**src/rtl/vend_pkg.sv**
```systemverilog
// Shared types and constants for the vending transaction scheduler.
package vend_pkg;

    typedef enum logic [1:0] {IDLE, EXEC, DISP, REFUND} state_t;

    localparam int NUM_REQ = 7;

    // Request vector layout: {clear, refund, buy25, buy15, +50, +10, +5}
    localparam int REQ_COIN5  = 0;
    localparam int REQ_COIN10 = 1;
    localparam int REQ_COIN50 = 2;
    localparam int REQ_BUY15  = 3;
    localparam int REQ_BUY25  = 4;
    localparam int REQ_REFUND = 5;
    localparam int REQ_CLEAR  = 6;

    localparam logic [10:0] COIN5   = 11'd5;
    localparam logic [10:0] COIN10  = 11'd10;
    localparam logic [10:0] COIN50  = 11'd50;
    localparam logic [10:0] PRICE15 = 11'd15;
    localparam logic [10:0] PRICE25 = 11'd25;

    function automatic logic [10:0] coin_value(input logic [NUM_REQ-1:0] g);
        if (g[REQ_COIN50])      return COIN50;
        else if (g[REQ_COIN10]) return COIN10;
        else                    return COIN5;
    endfunction

    function automatic logic [10:0] buy_price(input logic [NUM_REQ-1:0] g);
        return g[REQ_BUY25] ? PRICE25 : PRICE15;
    endfunction

endpackage

```
**src/rtl/vend_req_arb.sv**
```systemverilog
// Pending-request register with fixed-priority pick:
// clear > refund > +50 > +10 > +5 > buy25 > buy15.
module vend_req_arb
    import vend_pkg::*;
(
    input  logic               clk,
    input  logic               rst,
    input  logic [NUM_REQ-1:0] req,
    input  logic               take,
    output logic [NUM_REQ-1:0] winner,
    output logic               any
);

    logic [NUM_REQ-1:0] pending;

    always_comb begin
        winner = '0;
        if (pending[REQ_CLEAR])       winner[REQ_CLEAR]  = 1'b1;
        else if (pending[REQ_REFUND]) winner[REQ_REFUND] = 1'b1;
        else if (pending[REQ_COIN50]) winner[REQ_COIN50] = 1'b1;
        else if (pending[REQ_COIN10]) winner[REQ_COIN10] = 1'b1;
        else if (pending[REQ_COIN5])  winner[REQ_COIN5]  = 1'b1;
        else if (pending[REQ_BUY25])  winner[REQ_BUY25]  = 1'b1;
        else if (pending[REQ_BUY15])  winner[REQ_BUY15]  = 1'b1;
    end

    assign any = |pending;

    // New pulses are OR-ed in after the grant clear, so a pulse that
    // coincides with its own grant stays pending for a later pass.
    always_ff @(posedge clk or posedge rst) begin
        if (rst) pending <= '0;
        else     pending <= (pending & ~(take ? winner : '0)) | req;
    end

endmodule

```
**src/rtl/vend_txn_scheduler.sv**
```systemverilog
// Vending transaction scheduler: serialises coin/buy/refund/clear requests.
// Define VEND_REFUND_HS_EN to hold refunds in REFUND until refund_ack.
module vend_txn_scheduler
    import vend_pkg::*;
#(
    parameter int MAX_CREDIT = 999,
    parameter int DISP_CYC   = 4
) (
    input  logic       clk,
    input  logic       rst,
    input  logic [2:0] coin_req,
    input  logic [1:0] buy_req,
    input  logic       refund_req,
    input  logic       clear_req,
    input  logic       refund_ack,
    output logic [9:0] credit,
    output logic       dispense,
    output logic       refund_valid,
    output logic [9:0] refund_amt,
    output logic       err_low,
    output logic       err_full,
    output logic       busy
);

    localparam int               CNT_W     = (DISP_CYC > 1) ? $clog2(DISP_CYC) : 1;
    localparam logic [10:0]      MAX_C     = 11'(MAX_CREDIT);
    localparam logic [CNT_W-1:0] DISP_LAST = CNT_W'(DISP_CYC - 1);

    state_t             state, state_d;
    logic [NUM_REQ-1:0] grant, grant_d, winner;
    logic               any, take;
    logic [9:0]         credit_q, credit_d;
    logic               err_low_q, err_low_d, err_full_q, err_full_d;
    logic [CNT_W-1:0]   cnt, cnt_d;
    logic [10:0]        sum, diff, price;

    vend_req_arb u_arb (
        .clk    (clk),
        .rst    (rst),
        .req    ({clear_req, refund_req, buy_req, coin_req}),
        .take   (take),
        .winner (winner),
        .any    (any)
    );

    always_ff @(posedge clk or posedge rst) begin
        if (rst) begin
            state      <= IDLE;
            grant      <= '0;
            credit_q   <= '0;
            err_low_q  <= 1'b0;
            err_full_q <= 1'b0;
            cnt        <= '0;
        end else begin
            state      <= state_d;
            grant      <= grant_d;
            credit_q   <= credit_d;
            err_low_q  <= err_low_d;
            err_full_q <= err_full_d;
            cnt        <= cnt_d;
        end
    end

    always_comb begin
        state_d      = state;
        grant_d      = grant;
        credit_d     = credit_q;
        err_low_d    = err_low_q;
        err_full_d   = err_full_q;
        cnt_d        = cnt;
        take         = 1'b0;
        dispense     = 1'b0;
        refund_valid = 1'b0;
        refund_amt   = '0;
        price        = buy_price(grant);
        sum          = {1'b0, credit_q} + coin_value(grant);
        diff         = {1'b0, credit_q} - price;
        case (state)
            IDLE: begin
                if (any) begin
                    take    = 1'b1;
                    grant_d = winner;
                    state_d = EXEC;
                end
            end
            EXEC: begin
                state_d = IDLE;
                if (grant[REQ_CLEAR]) begin
                    credit_d   = '0;
                    err_low_d  = 1'b0;
                    err_full_d = 1'b0;
                end else if (grant[REQ_REFUND]) begin
                    if (credit_q != '0) begin
`ifdef VEND_REFUND_HS_EN
                        state_d = REFUND;
`else
                        refund_valid = 1'b1;
                        refund_amt   = credit_q;
                        credit_d     = '0;
`endif
                    end
                end else if (|grant[REQ_COIN50:REQ_COIN5]) begin
                    if (sum <= MAX_C) begin
                        credit_d   = sum[9:0];
                        err_low_d  = 1'b0;
                        err_full_d = 1'b0;
                    end else begin
                        err_full_d = 1'b1;
                    end
                end else begin
                    if ({1'b0, credit_q} >= price) begin
                        credit_d   = diff[9:0];
                        err_low_d  = 1'b0;
                        err_full_d = 1'b0;
                        cnt_d      = '0;
                        state_d    = DISP;
                    end else begin
                        err_low_d = 1'b1;
                    end
                end
            end
            DISP: begin
                dispense = 1'b1;
                if (cnt == DISP_LAST) state_d = IDLE;
                else                  cnt_d   = cnt + 1'b1;
            end
            REFUND: begin
                // Amount tracks credit, which cannot change while parked here.
                refund_valid = 1'b1;
                refund_amt   = credit_q;
                if (refund_ack) begin
                    credit_d = '0;
                    state_d  = IDLE;
                end
            end
            default: state_d = IDLE;
        endcase
    end

    assign credit   = credit_q;
    assign err_low  = err_low_q;
    assign err_full = err_full_q;
    assign busy     = (state != IDLE);

endmodule
```
**config.mk**
```make
export PLATFORM = asap7
export DESIGN_NAME = vend_txn_scheduler
export DESIGN_NICKNAME = d
export VERILOG_FILES = /design/src/rtl/vend_pkg.sv /design/src/rtl/vend_req_arb.sv /design/src/rtl/vend_txn_scheduler.sv
export SDC_FILE = /design/constraint.sdc
export NUM_CORES = 1
export LEC_CHECK = 0
export BUFFER_PORTS_ARGS = -buffer_cell BUFx4_ASAP7_75t_R
export CORE_UTILIZATION = 40
export CORNER = TC
export CTS_CLUSTER_SIZE = 20
export DETAILED_ROUTE_END_ITERATION = 10
export PLACE_DENSITY_LB_ADDON = 0.2
export SYNTH_ARGS = -nofsm -noshare
export SYNTH_HDL_FRONTEND = slang
export SYNTH_SLANG_ARGS = --single-unit
```
**constraint.sdc**
```tcl
# times in ps, capacitances in fF
create_clock -name clk -period 480 [get_ports clk]
set_input_delay 0 -clock clk [delete_from_list [all_inputs] [get_ports clk]]
set_output_delay 0 -clock clk [all_outputs]
set_load 1 [all_outputs]
```
# After elaboration in Yosys (flattened, before gate mapping)
# Index checks and enable logic that the tools add are counted.
[word_totals]
register_bits = 30
elab_cells = 108
out_inout_bits = 25
[classes]
n_mux = 62
bitwise = 3
n_addsub = 3
n_reduce_logical = 14
n_eq_ne = 17
magnitude_cmp = 2
[ops]
columns = ["op", "count"]
rows = [
  ["$mux 10", 10],
  ["$pmux 10 s2", 2],
  ["$mux 2", 16],
  ["$mux 1", 25],
  ["$ne 2x2->1 const B", 8],
  ["$mux 6", 2],
  ["$add 10x11->11", 1],
  ["$le 11x10->1 const B", 1],
  ["$ge 10x5->1", 1],
  ["$mux 5", 2],
  ["$ne 5x5->1 const B", 2],
  ["$reduce_bool 10->1", 1],
  ["$sub 10x5->10", 1],
  ["$reduce_and 3->1", 3],
  ["$pmux 2 s4", 1],
  ["$and 7x7->7", 1],
  ["$mux 7", 1],
  ["$not 7->7", 1],
  ["$or 7x7->7", 1],
  ["$reduce_or 7->1", 1],
  ["$eq 2x2->1 const B", 3],
  ["$reduce_and 6->1", 1],
  ["$reduce_bool 2->1", 3],
  ["$reduce_and 5->1", 1],
  ["12 further kinds", 12],
]

# Longest topological paths before layout
# Gate-level depths: netlist of run 1.
[depth]
ltp_word = 11
depth_mapped = 12

# By module
# Synthesis of run 1 repeated with hierarchy kept, for this count alone.
[hier_totals]
cells_unflattened = 290
area_unflattened_um2 = 36.610
[by_module_without_submodules]
columns = ["mod", "seq_area_each_um2", "instances", "cells_each", "area_per_inst_um2"]
rows = [
  ["vend_txn_scheduler", 8.340, 1, 246, 30.880],
  ["vend_req_arb", 2.654, 1, 44, 5.730],
]

# Least setup slack after synthesis of run 1
# Ideal clock, no wire load.
[synth_timing]
path_type = "flip-flop to flip-flop"
start = "register grant[4]"
end = "register credit_q[5], in the netlist credit[5]"
synth_period_minus_slack_ps = 413.4
required_time_ps = 457.9
t_arrival_ps = 391.3
stages_incl_launch_ff = 12
path_slack_ps = 66.6
n_path_buf = 0
cell_sequence = "DFFASRHQNx1 > FAx1 > INVx1 > FAx1 > AND2x2 > FAx1 > AND3x1 > NAND2x1 > NAND2x1 > AO211x2 > AO32x1 > AO32x1"
[synth_between]
elab_chain_cells = 7
word_cells_on_any_way = 10
[synth_rtl]
columns = ["item", "line", "rtl"]
rows = [
  ["start: declaration", "vend_txn_scheduler.sv:30", "logic [NUM_REQ-1:0] grant, grant_d, winner;"],
  ["start signal: assignment", "vend_txn_scheduler.sv:56", "grant <= grant_d;"],
  ["$mux 5 (*)", "vend_pkg.sv:30", "return g[REQ_BUY25] ? PRICE25 : PRICE15;"],
  ["$sub 10x5->10", "vend_txn_scheduler.sv:77", "diff = {1'b0, credit_q} - price;"],
  ["$mux 10", "vend_txn_scheduler.sv:111", "if ({1'b0, credit_q} >= price) begin"],
  ["$mux 10", "vend_txn_scheduler.sv:102", "end else if (|grant[REQ_COIN50:REQ_COIN5]) begin"],
  ["$mux 10", "vend_txn_scheduler.sv:92", "end else if (grant[REQ_REFUND]) begin"],
  ["$mux 10", "vend_txn_scheduler.sv:88", "if (grant[REQ_CLEAR]) begin"],
  ["$pmux 10 s2", "vend_txn_scheduler.sv:78", "case (state)"],
  ["end signal: assignment", "vend_txn_scheduler.sv:57", "credit_q <= credit_d;"],
  ["end: declaration", "vend_txn_scheduler.sv:32", "logic [9:0] credit_q, credit_d;"],
]
# Every way passes the cells marked *; elsewhere a longest branch is shown, timed or not. The select of a mux whose other input is x is not followed.
# A chain may end at the register's enable or synchronous reset.

# Final worst setup path of run 1
[layout_timing]
start = "register credit_q[1], in the netlist credit[1]"
end = "register credit_q[5], in the netlist credit[5]"
[layout_between]
elab_chain_cells = 6
word_cells_on_any_way = 15
[layout_rtl]
columns = ["item"]
rows = [
  ["parallel branches: the longest is 6 deep, another holds $add 10x11->11"],
]
# Parallel ways; which one is timed is not known. The select of a mux whose other input is x is not followed.

==> metrics.csv, run 1 <==
metric;value;unit
crit_type;flop to flop;
start_util;0.412;
synth_cell_types;37;
yosys_warnings;1;
hold_depth;5;
diodes;0;
htreeDepth;2;
final_area;39.3;sq um
fill_cells;440;
synth_area;31.3;sq um
rsz0062_at_grt;no;
dpl.hpwl;510;um
cp-start-kind;flop;
clock-sinks;29;
ios;35;
cts_tree;built;
drv_slew;0;
cts_resized;0;
synth_seq_cells;29;
timing.slew.headroom;0.195;
crit_chain;FAx1, INVx1, FAx1, AND2x2, FAx1, AND3x1, NAND2x1, NAND2x1, AO211x2, AO32x1, AO32x1;
rows;32;
wl_m2;274;um
worstPathArrival;487;ps
p_leak;31.7;nW
holdBufCountCts;16;
path_depth;11;
dp.cells;366;
synth_top_flop_cell;DFFASRHQNx1;
worstRegToRegCells;11;
drive_gt1_frac;0.327;
synthArstFlopShare;1.00;
die_w;10.8;um
first_pass_iters;4;
syn-instance-count;246;
drtIter0Drc;58;
max-clock-path-buffers;2;
syn2layout_area_growth;25.6;%
power;421;uW
m3_length;340;um
required;514;ps
dieHeight;10.8;um
cts_root_buf;BUFx2;
grt_pass1_wl;1140;um
p_per_area;10700;nW/um^2
drc;0;
wl_per_cell;1.74;um
postCtsSetupBuffers;0;
cp_slowest_cell;DFFASRHQNx1;
hold_viol;0;
worstPathMaxFanout;10;
cts_buffers;5;
max_freq;2210;MHz
critPathMaxStageDelay;97;ps
synth_area_per_cell;0.127;sq um
grt_usage;0.0731;
path_clk_slew;32;ps
final.setup.worst_slack;27.3;ps
tns;0;ps
min_period;453;ps
port_buffers;34;
fin_nets;339;
end_kind;flop;
layout_commonest_cell;INVx1;
cap_violations;0;
irDropWorstVdd;2.54;mV
grt_pass1_vias;2379;
die_area;118;sq um
gr-total-overflow;0;
grt_max_degree;30;
routed_wl;682;um
mostFrequentLayoutCells;INVx1, BUFx4, DFFASRHQNx1, TIEHIx1, AND3x1;
coreArea;76.0;sq um
vias;2561;
holdCritPathClass;primary input to flop;
gp_congestion;0.553;
ys_seq_area_frac;0.351;
fin_crit_sh;0.943;
dp_slack;34.1;ps
worst_pin_slew;258;ps
clock_latency;52;ps
finClkSkew;4.61;ps
via_per_inst;6.55;
outcome;finished clean;
path_buf_inv;1;
ant_nets;0;
instances_no_fill;391;
cpMostUsedCell;FAx1;
crit_family;simple AND/OR/NAND/NOR gates;
postPlaceCellArea;37.4;sq um
setup_violations;0;
wl_m4;53;um
-- synth_stat cells, types with 6 or more instances --
master / n / area [sq um]
AND2x2: 11 / 0.962
AND3x1: 26 / 2.27
AO21x1: 23 / 2.01
AO32x1: 11 / 1.28
BUFx2: 9 / 0.656
DFFASRHQNx1: 29 / 11.0
INVx1: 35 / 1.53
NAND2x1: 14 / 1.22
NOR2x1: 8 / 0.700
OA211x2: 6 / 0.700
OA21x2: 9 / 0.919
OAI21x1: 6 / 0.700
OR2x2: 6 / 0.525
OR3x1: 13 / 1.14
-- metal layers --
metal	up-vias	track usage	part of all wire
M6	0	0	0
M4	19	0.0207	0.078
M2	1410	0.174	0.40
M7	-	0	0
M1	989	-	-
M3	143	0.144	0.50
M5	0	0.0163	0.021
-- worst min-delay path, stage by stage --
cell and delay (ps):
BUFx2 15, BUFx4 24, BUFx2 18, INVx1 8
OAI21x1 7
-- cells by family (layout without fill, tap and decap cells) --
kind of cell / Yosys count / after routing / synth area share
AOI/OAI and AO/OA: 71 / 71 / 0.258
buffers and inverters: 47 / 100 / 0.0810
xor gates and xnor gates: 5 / 5 / 0.0256
DFF: 29 / 29 / 0.351
other: 1 / 29 / 0.00140
and+or+nand+nor: 90 / 90 / 0.263
adders and majority gates: 3 / 3 / 0.0196
-- state kept, by name (all words and copies together), names as in the netlist --
name           flops
credit            10
cnt                2
state              2
err_full           1
err_low            1
u_arb.pending      7
grant              6
-- where the power goes --
part	switching, mW	internal (mW)
combinational	0.134	0.126
clock	0.0276	0.0194
sequential	0.0299	0.0842
total	0.191	0.230
-- area by class of cell --
class | instances | area, sq um | area share
Multi-Input combinational cell | 169 | 17.7 | 0.451
Sequential cell | 29 | 11.0 | 0.280
Timing Repair Buffer | 57 | 5.23 | 0.133
Tap cell | 64 | 1.87 | 0.0475
Inverter | 35 | 1.53 | 0.0389
Tie cell | 29 | 1.27 | 0.0323
Clock buffer | 6 | 0.539 | 0.0137
Clock inverter | 2 | 0.160 | 0.00408
-- worst paths after layout --
check | startpoint | to | slack, ps
max in group asynchronous | rst | credit[3] | 421
min reg2reg | cnt[1] | cnt[1] | 56
min in group asynchronous | rst | grant[1] | 15
min | buy_req[0] | u_arb.pending[3] | 2
max | credit[1] | credit[5] | 27
max reg2reg | credit[1] | credit[5] | 27
-- per-stage QoR --
step	utilization	hold slack (ps)
after detailed placement	0.492	29.3
final	0.517	1.69
after CTS	0.516	0.00185
after global placement	0.492	29.5
after global routing	0.517	1.10
after floorplan	-	2.36
(Power assumes the default switching activity.)
==> run 2, diff against run 1 <==
--- a/config.mk
+++ b/config.mk
@@ -5,12 +5,12 @@
 export SDC_FILE = /design/constraint.sdc
 export NUM_CORES = 1
 export LEC_CHECK = 0
-export BUFFER_PORTS_ARGS = -buffer_cell BUFx4_ASAP7_75t_R
-export CORE_UTILIZATION = 40
+export CORE_UTILIZATION = 39
 export CORNER = TC
 export CTS_CLUSTER_SIZE = 20
 export DETAILED_ROUTE_END_ITERATION = 10
-export PLACE_DENSITY_LB_ADDON = 0.2
+export DONT_BUFFER_PORTS = 1
+export PLACE_DENSITY = 0.63
 export SYNTH_ARGS = -nofsm -noshare
 export SYNTH_HDL_FRONTEND = slang
 export SYNTH_SLANG_ARGS = --single-unit
==> metrics.csv, run 2 (synthesis results as in run 1) <==
metric;value;unit;change
outcome;finished clean;;
fin_crit_sh;0.948;;+0.00514
power;411;uW;-2.4%
drtIter0Drc;66;;+14%
p_clk_frac;0.137;;+0.025
path_clk_slew;30;ps;-2 ps
dp.cells;331;;-9.6%
port_buffers;0;;-100%
grt_usage;0.0696;;-0.00348
max-clock-path-buffers;2;;unchanged
cp_slowest_cell;DFFASRHQNx1;;
instances_no_fill;371;;-5.1%
worstPathArrival;489;ps;+2 ps
gp_congestion;0.564;;+1.9%
dieHeight;11.0;um;+1.0%
min_period;455;ps;+2.47 ps
mostFrequentLayoutCells;BUFx2, INVx1, DFFASRHQNx1, TIEHIx1, AND3x1;;
layout_commonest_cell;BUFx2;;
ff2ff_setup_slack;25;ps;-2 ps
coreArea;77.0;sq um;+1.2%
postPlaceCellArea;33.8;sq um;-9.5%
m3_length;332;um;-2.4%
netSwitchingFraction;0.455;;+0.00129
clock-sinks;29;;unchanged
drive_gt1_frac;0.283;;-0.0438
p_per_area;11100;nW/um^2;+3.7%
cap_violations;0;;unchanged
cp-start-kind;flop;;
vias;2521;;-1.6%
grt_max_degree;30;;unchanged
cts_tree;built;;
final.setup.worst_slack;24.8;ps;-2.47 ps
final_area;37.0;sq um;-5.9%
wl_per_cell;1.84;um;+5.7%
postCtsSetupBuffers;0;;unchanged
pwr-share-comb;0.582;;-0.036
die_w;11.0;um;+1.0%
worst_pin_slew;251;ps;-6.71 ps
crit_type;flop to flop;;
crit_chain;FAx1, INVx1, FAx1, AND2x2, FAx1, AND3x1, NAND2x1, NAND2x1, AO211x2, AO32x1, AO32x1;;
dpl.hpwl;497;um;-2.5%
hold_viol;0;;unchanged
crit_family;simple AND/OR/NAND/NOR gates;;
fin_nets;319;;-5.9%
holdWs;3.92;ps;+2.23 ps
end_kind;flop;;
rsz0062_at_grt;no;;
dr.max_layer_used;M5;;
cpMostUsedCell;FAx1;;
drv_slew;0;;unchanged
timing.slew.headroom;0.216;;+0.0210
critPathMaxStageDelay;98;ps;about the same
via_per_inst;6.80;;+3.7%
path_buf_inv;1;;unchanged
grt_pass1_wl;1080;um;-4.7%
ant_nets;0;;unchanged
wl_m4;78;um;+47%
drc;0;;unchanged
gr-total-overflow;0;;unchanged
utilization;0.481;;-0.0364
setup_violations;0;;unchanged
irDropWorstVdd;2.50;mV;-1.5%
grt_pass1_vias;2187;;-8.1%
start_util;0.407;;-0.00499
routed_wl;684;um;+0.29%
diodes;0;;unchanged
holdCritPathClass;primary input to flop;;
tns;0;ps;unchanged
syn2layout_area_growth;18.2;%;
first_pass_iters;4;;unchanged
finClkSkew;3.88;ps;-0.736 ps
cts_root_buf;BUFx2;;
die_area;120;sq um;+2.1%
htreeDepth;2;;unchanged
cts_buffers;5;;unchanged
p_leak;27.2;nW;-14%
power_frac_seq;0.280;;+0.009
net-switching-power;187;uW;-2.1%
wl_m2;261;um;-4.7%
p_int;224;uW;-2.6%
ios;35;;unchanged
dp_slack;30.0;ps;-4.07 ps
largest_reg_flops;10;;unchanged
clock_latency;52;ps;about the same
max_freq;2200;MHz;-0.54%
rows;32;;unchanged
worstPathMaxFanout;10;;unchanged
required;514;ps;about the same
run 2: cell types whose count changed in the layout (fill, tap and decap cells not counted):
cell | previous run | this run
BUFx4 | 34 | 0
BUFx2 | 22 | 38
BUFx10 | 0 | 2
BUFx3 | 6 | 5
BUFx8 | 1 | 0
INVx3 | 1 | 0
INVx4 | 1 | 0
run 2: layout make-up:
class / instances / area [sq um]
tie cells: 29 / 1.27
multi-input cells: 169 / 17.7
fillers: 384 / 40.0
clock buffers: 8 / 0.846
flip-flops and latches: 29 / 11.0
well taps: 64 / 1.87
inverters: 35 / 1.53
repair buffers: 37 / 2.77
run 2: worst min-delay path: stages:
cell and delay, ps:
BUFx2 15, NOR2x1 10, BUFx2 19, OR3x1 29
run 2: power by group through the flow:
| stage | combinational, mW | sequential, mW | clock, mW |
|---|---|---|---|
| 4_1_cts | 0.239 | 0.115 | 0.0567 |
| 6_report | 0.239 | 0.115 | 0.0564 |
| 5_1_grt | 0.250 | 0.117 | 0.0584 |
| 3_5_place_dp | 0.231 | 0.117 | 0 |
| 2_1_floorplan | 0.222 | 0.105 | 0 |
| 3_3_place_gp | 0.230 | 0.117 | 0 |
run 2: worst paths after layout:
kind / startpoint / endpoint / depth (start not counted)
setup / recovery: credit[1] / credit[5] / 11
min in group asynchronous: rst / u_arb.pending[1] / 2
setup reg to reg: credit[1] / credit[5] / 11
hold reg to reg: cnt[1] / cnt[1] / 1
max in group asynchronous: rst / credit[5] / 2
hold / removal: refund_ack / state[1] / 4
run 2: repair_timing:
item,4_1_cts,5_1_grt
endpoints found under the hold margin,39,0
hold buffers,32,0
gates resized for setup,0,0
run 2: layer usage:
layer  global-route usage  up-vias
M7                      0        -
M6                      0        0
M5                 0.0128        0
M4                 0.0273       21
M3                  0.136      169
M2                  0.163     1382
M1                      -      949
==> run 3, diff against run 2 <==
--- a/config.mk
+++ b/config.mk
@@ -5,12 +5,13 @@
 export SDC_FILE = /design/constraint.sdc
 export NUM_CORES = 1
 export LEC_CHECK = 0
-export CORE_UTILIZATION = 39
+export CORE_UTILIZATION = 60
 export CORNER = TC
 export CTS_CLUSTER_SIZE = 20
 export DETAILED_ROUTE_END_ITERATION = 10
 export DONT_BUFFER_PORTS = 1
-export PLACE_DENSITY = 0.63
+export PLACE_DENSITY = 0.85
+export RECOVER_POWER = 25
 export SYNTH_ARGS = -nofsm -noshare
 export SYNTH_HDL_FRONTEND = slang
 export SYNTH_SLANG_ARGS = --single-unit
==> metrics.csv, run 3 (synthesis results as in run 1) <==
metric;value;unit;change
outcome;finished clean;;
drive_gt1_frac;0.281;;-0.00234
critPathMaxStageDelay;91;ps;-7 ps
wl_per_cell;1.81;um;-1.8%
start_util;0.621;;+0.214
drtIter0Drc;85;;+29%
grt_pass1_vias;2249;;+2.8%
m3_length;319;um;-3.9%
crit_chain;FAx1, INVx1, FAx1, AND2x2, FAx1, AND3x1, NAND2x1, NAND2x1, AO211x2, NAND2x2, AO32x1;;
cp_slowest_cell;DFFASRHQNx1;;
p_per_area;11000;nW/um^2;-1.2%
worstRegToRegCells;11;;unchanged
layout_commonest_cell;BUFx2;;
power_frac_seq;0.286;;+0.006
holdCritPathClass;primary input to flop;;
setup_violations;0;;unchanged
wl_m2;218;um;-16%
vias;2569;;+1.9%
hold_depth;4;;unchanged
crit_family;simple AND/OR/NAND/NOR gates;;
worst_pin_slew;250;ps;-0.525 ps
die_area;85.1;sq um;-29%
cp-start-kind;flop;;
grt_max_degree;30;;unchanged
first_pass_iters;4;;unchanged
worstPathMaxFanout;10;;unchanged
cpMostUsedCell;FAx1;;
drc;0;;unchanged
net-switching-power;185;uW;-1.0%
clock-sinks;29;;unchanged
grt_pass1_wl;1040;um;-3.7%
pwr-share-comb;0.599;;+0.017
coreArea;50.4;sq um;-35%
tns;0;ps;unchanged
gp_congestion;0.566;;+0.34%
port_buffers;0;;unchanged
cts_root_buf;BUFx2;;
gr-total-overflow;0;;unchanged
dieHeight;9.22;um;-16%
worstPathArrival;474;ps;-15 ps
rows;26;;-19%
seqCellArea;11.0;sq um;unchanged
path_buf_inv;1;;unchanged
cts_tree;built;;
multi_input_area;17.7;sq um;unchanged
mostFrequentLayoutCells;BUFx2, INVx1, DFFASRHQNx1, TIEHIx1, AND3x1;;
wl_m4;90;um;+15%
finClkSkew;4.61;ps;+0.733 ps
via_per_inst;7.18;;+5.6%
dpl.hpwl;473;um;-4.8%
max_freq;2260;MHz;+3.0%
largest_reg_flops;10;;unchanged
grt_usage;0.0941;;+0.0245
ios;35;;unchanged
cts_buffers;5;;unchanged
irDropWorstVdd;2.50;mV;+0.17%
die_w;9.22;um;-16%
utilization;0.722;;+0.241
fin_crit_sh;0.921;;-0.0278
netSwitchingFraction;0.464;;+0.00830
drv_slew;0;;unchanged
ant_nets;0;;unchanged
hold_viol;0;;unchanged
p_int;214;uW;-4.3%
fill_cells;269;;-30%
rsz0062_at_grt;no;;
required;512;ps;-2 ps
path_depth;11;;unchanged
timing.slew.headroom;0.218;;+0.00164
cap_violations;0;;unchanged
crit_type;flop to flop;;
p_clk_frac;0.115;;-0.022
max-clock-path-buffers;2;;unchanged
end_kind;flop;;
path_clk_slew;30;ps;about the same
routed_wl;648;um;-5.3%
syn2layout_area_growth;16.3;%;
diodes;0;;unchanged
htreeDepth;2;;unchanged
clock_latency;51;ps;about the same
min_period;442;ps;-13.3 ps
p_leak;26.7;nW;-1.9%
fin_nets;318;;-0.31%
-- run 3: cell count changes in the layout (fill, tap and decap cells not counted) --
cell	delta
BUFx8	+1
BUFx10	-2
BUFx3	-1
INVx3	+1
-- run 3: metal layers --
metal,share of wire,track usage,vias up
M6,0,0,0
M1,-,-,948
M4,0.14,0.0333,28
M3,0.49,0.187,217
M2,0.34,0.214,1376
M5,0.031,0.0243,0
M7,0,0,-
-- run 3: power by group through the flow --
| stage | combinational, mW | sequential (mW) | clock, mW |
|---|---|---|---|
| 2_1_floorplan | 0.222 | 0.105 | 0 |
| 3_3_place_gp | 0.229 | 0.116 | 0 |
| 3_5_place_dp | 0.231 | 0.116 | 0 |
| 4_1_cts | 0.238 | 0.114 | 0.0458 |
| 5_1_grt | 0.251 | 0.116 | 0.0479 |
| 6_report | 0.239 | 0.114 | 0.0458 |
-- run 3: through the flow --
stage,hold WS (ps),instances,setup slack [ps],total power [mW],cell area (sq um)
2_1_floorplan,2.36,274,66.6,0.326,32.5
3_5_place_dp,3.31,318,44.8,0.347,33.4
5_1_grt,5.21,358,25.4,0.415,36.4
6_report,7.13,358,38.1,0.400,36.4
4_1_cts,5.13,358,44.6,0.398,36.4
3_3_place_gp,4.28,318,50.0,0.345,33.4
-- run 3: worst paths after layout --
| kind | start | to | slack, ps |
|---|---|---|---|
| max reg2reg | credit[1] | credit[8] | 38 |
| min in group asynchronous | rst | u_arb.pending[4] | 10 |
| min reg2reg | cnt[1] | cnt[1] | 58 |
| max | credit[1] | credit[8] | 38 |
| min | refund_ack | state[1] | 7 |
| max in group asynchronous | rst | err_full | 429 |
-- run 3: worst register-to-register path, stage by stage (launching register included) --
cell and delay (ps):
DFFASRHQNx1 91, FAx1 37, INVx1 19, FAx1 35
AND2x2 33, FAx1 25, AND3x1 37, NAND2x1 27
NAND2x1 16, AO211x2 39, NAND2x2 32, AO32x1 33
-- run 3: area by class of cell --
| class | instances | area share |
|---|---|---|
| Multi-Input combinational cell | 169 | 0.487 |
| Sequential cell | 29 | 0.302 |
| Timing Repair Buffer | 36 | 0.0737 |
| Inverter | 35 | 0.0421 |
| Tap cell | 52 | 0.0416 |
| Tie cell | 29 | 0.0348 |
| Clock buffer | 7 | 0.0168 |
| Clock inverter | 1 | 0.00200 |
-- run 3: repair_timing --
item	in CTS	in global routing
setup buffers	0	0
hold buffers	32	0
hold endpoints to repair	39	0
gates resized for setup	0	0
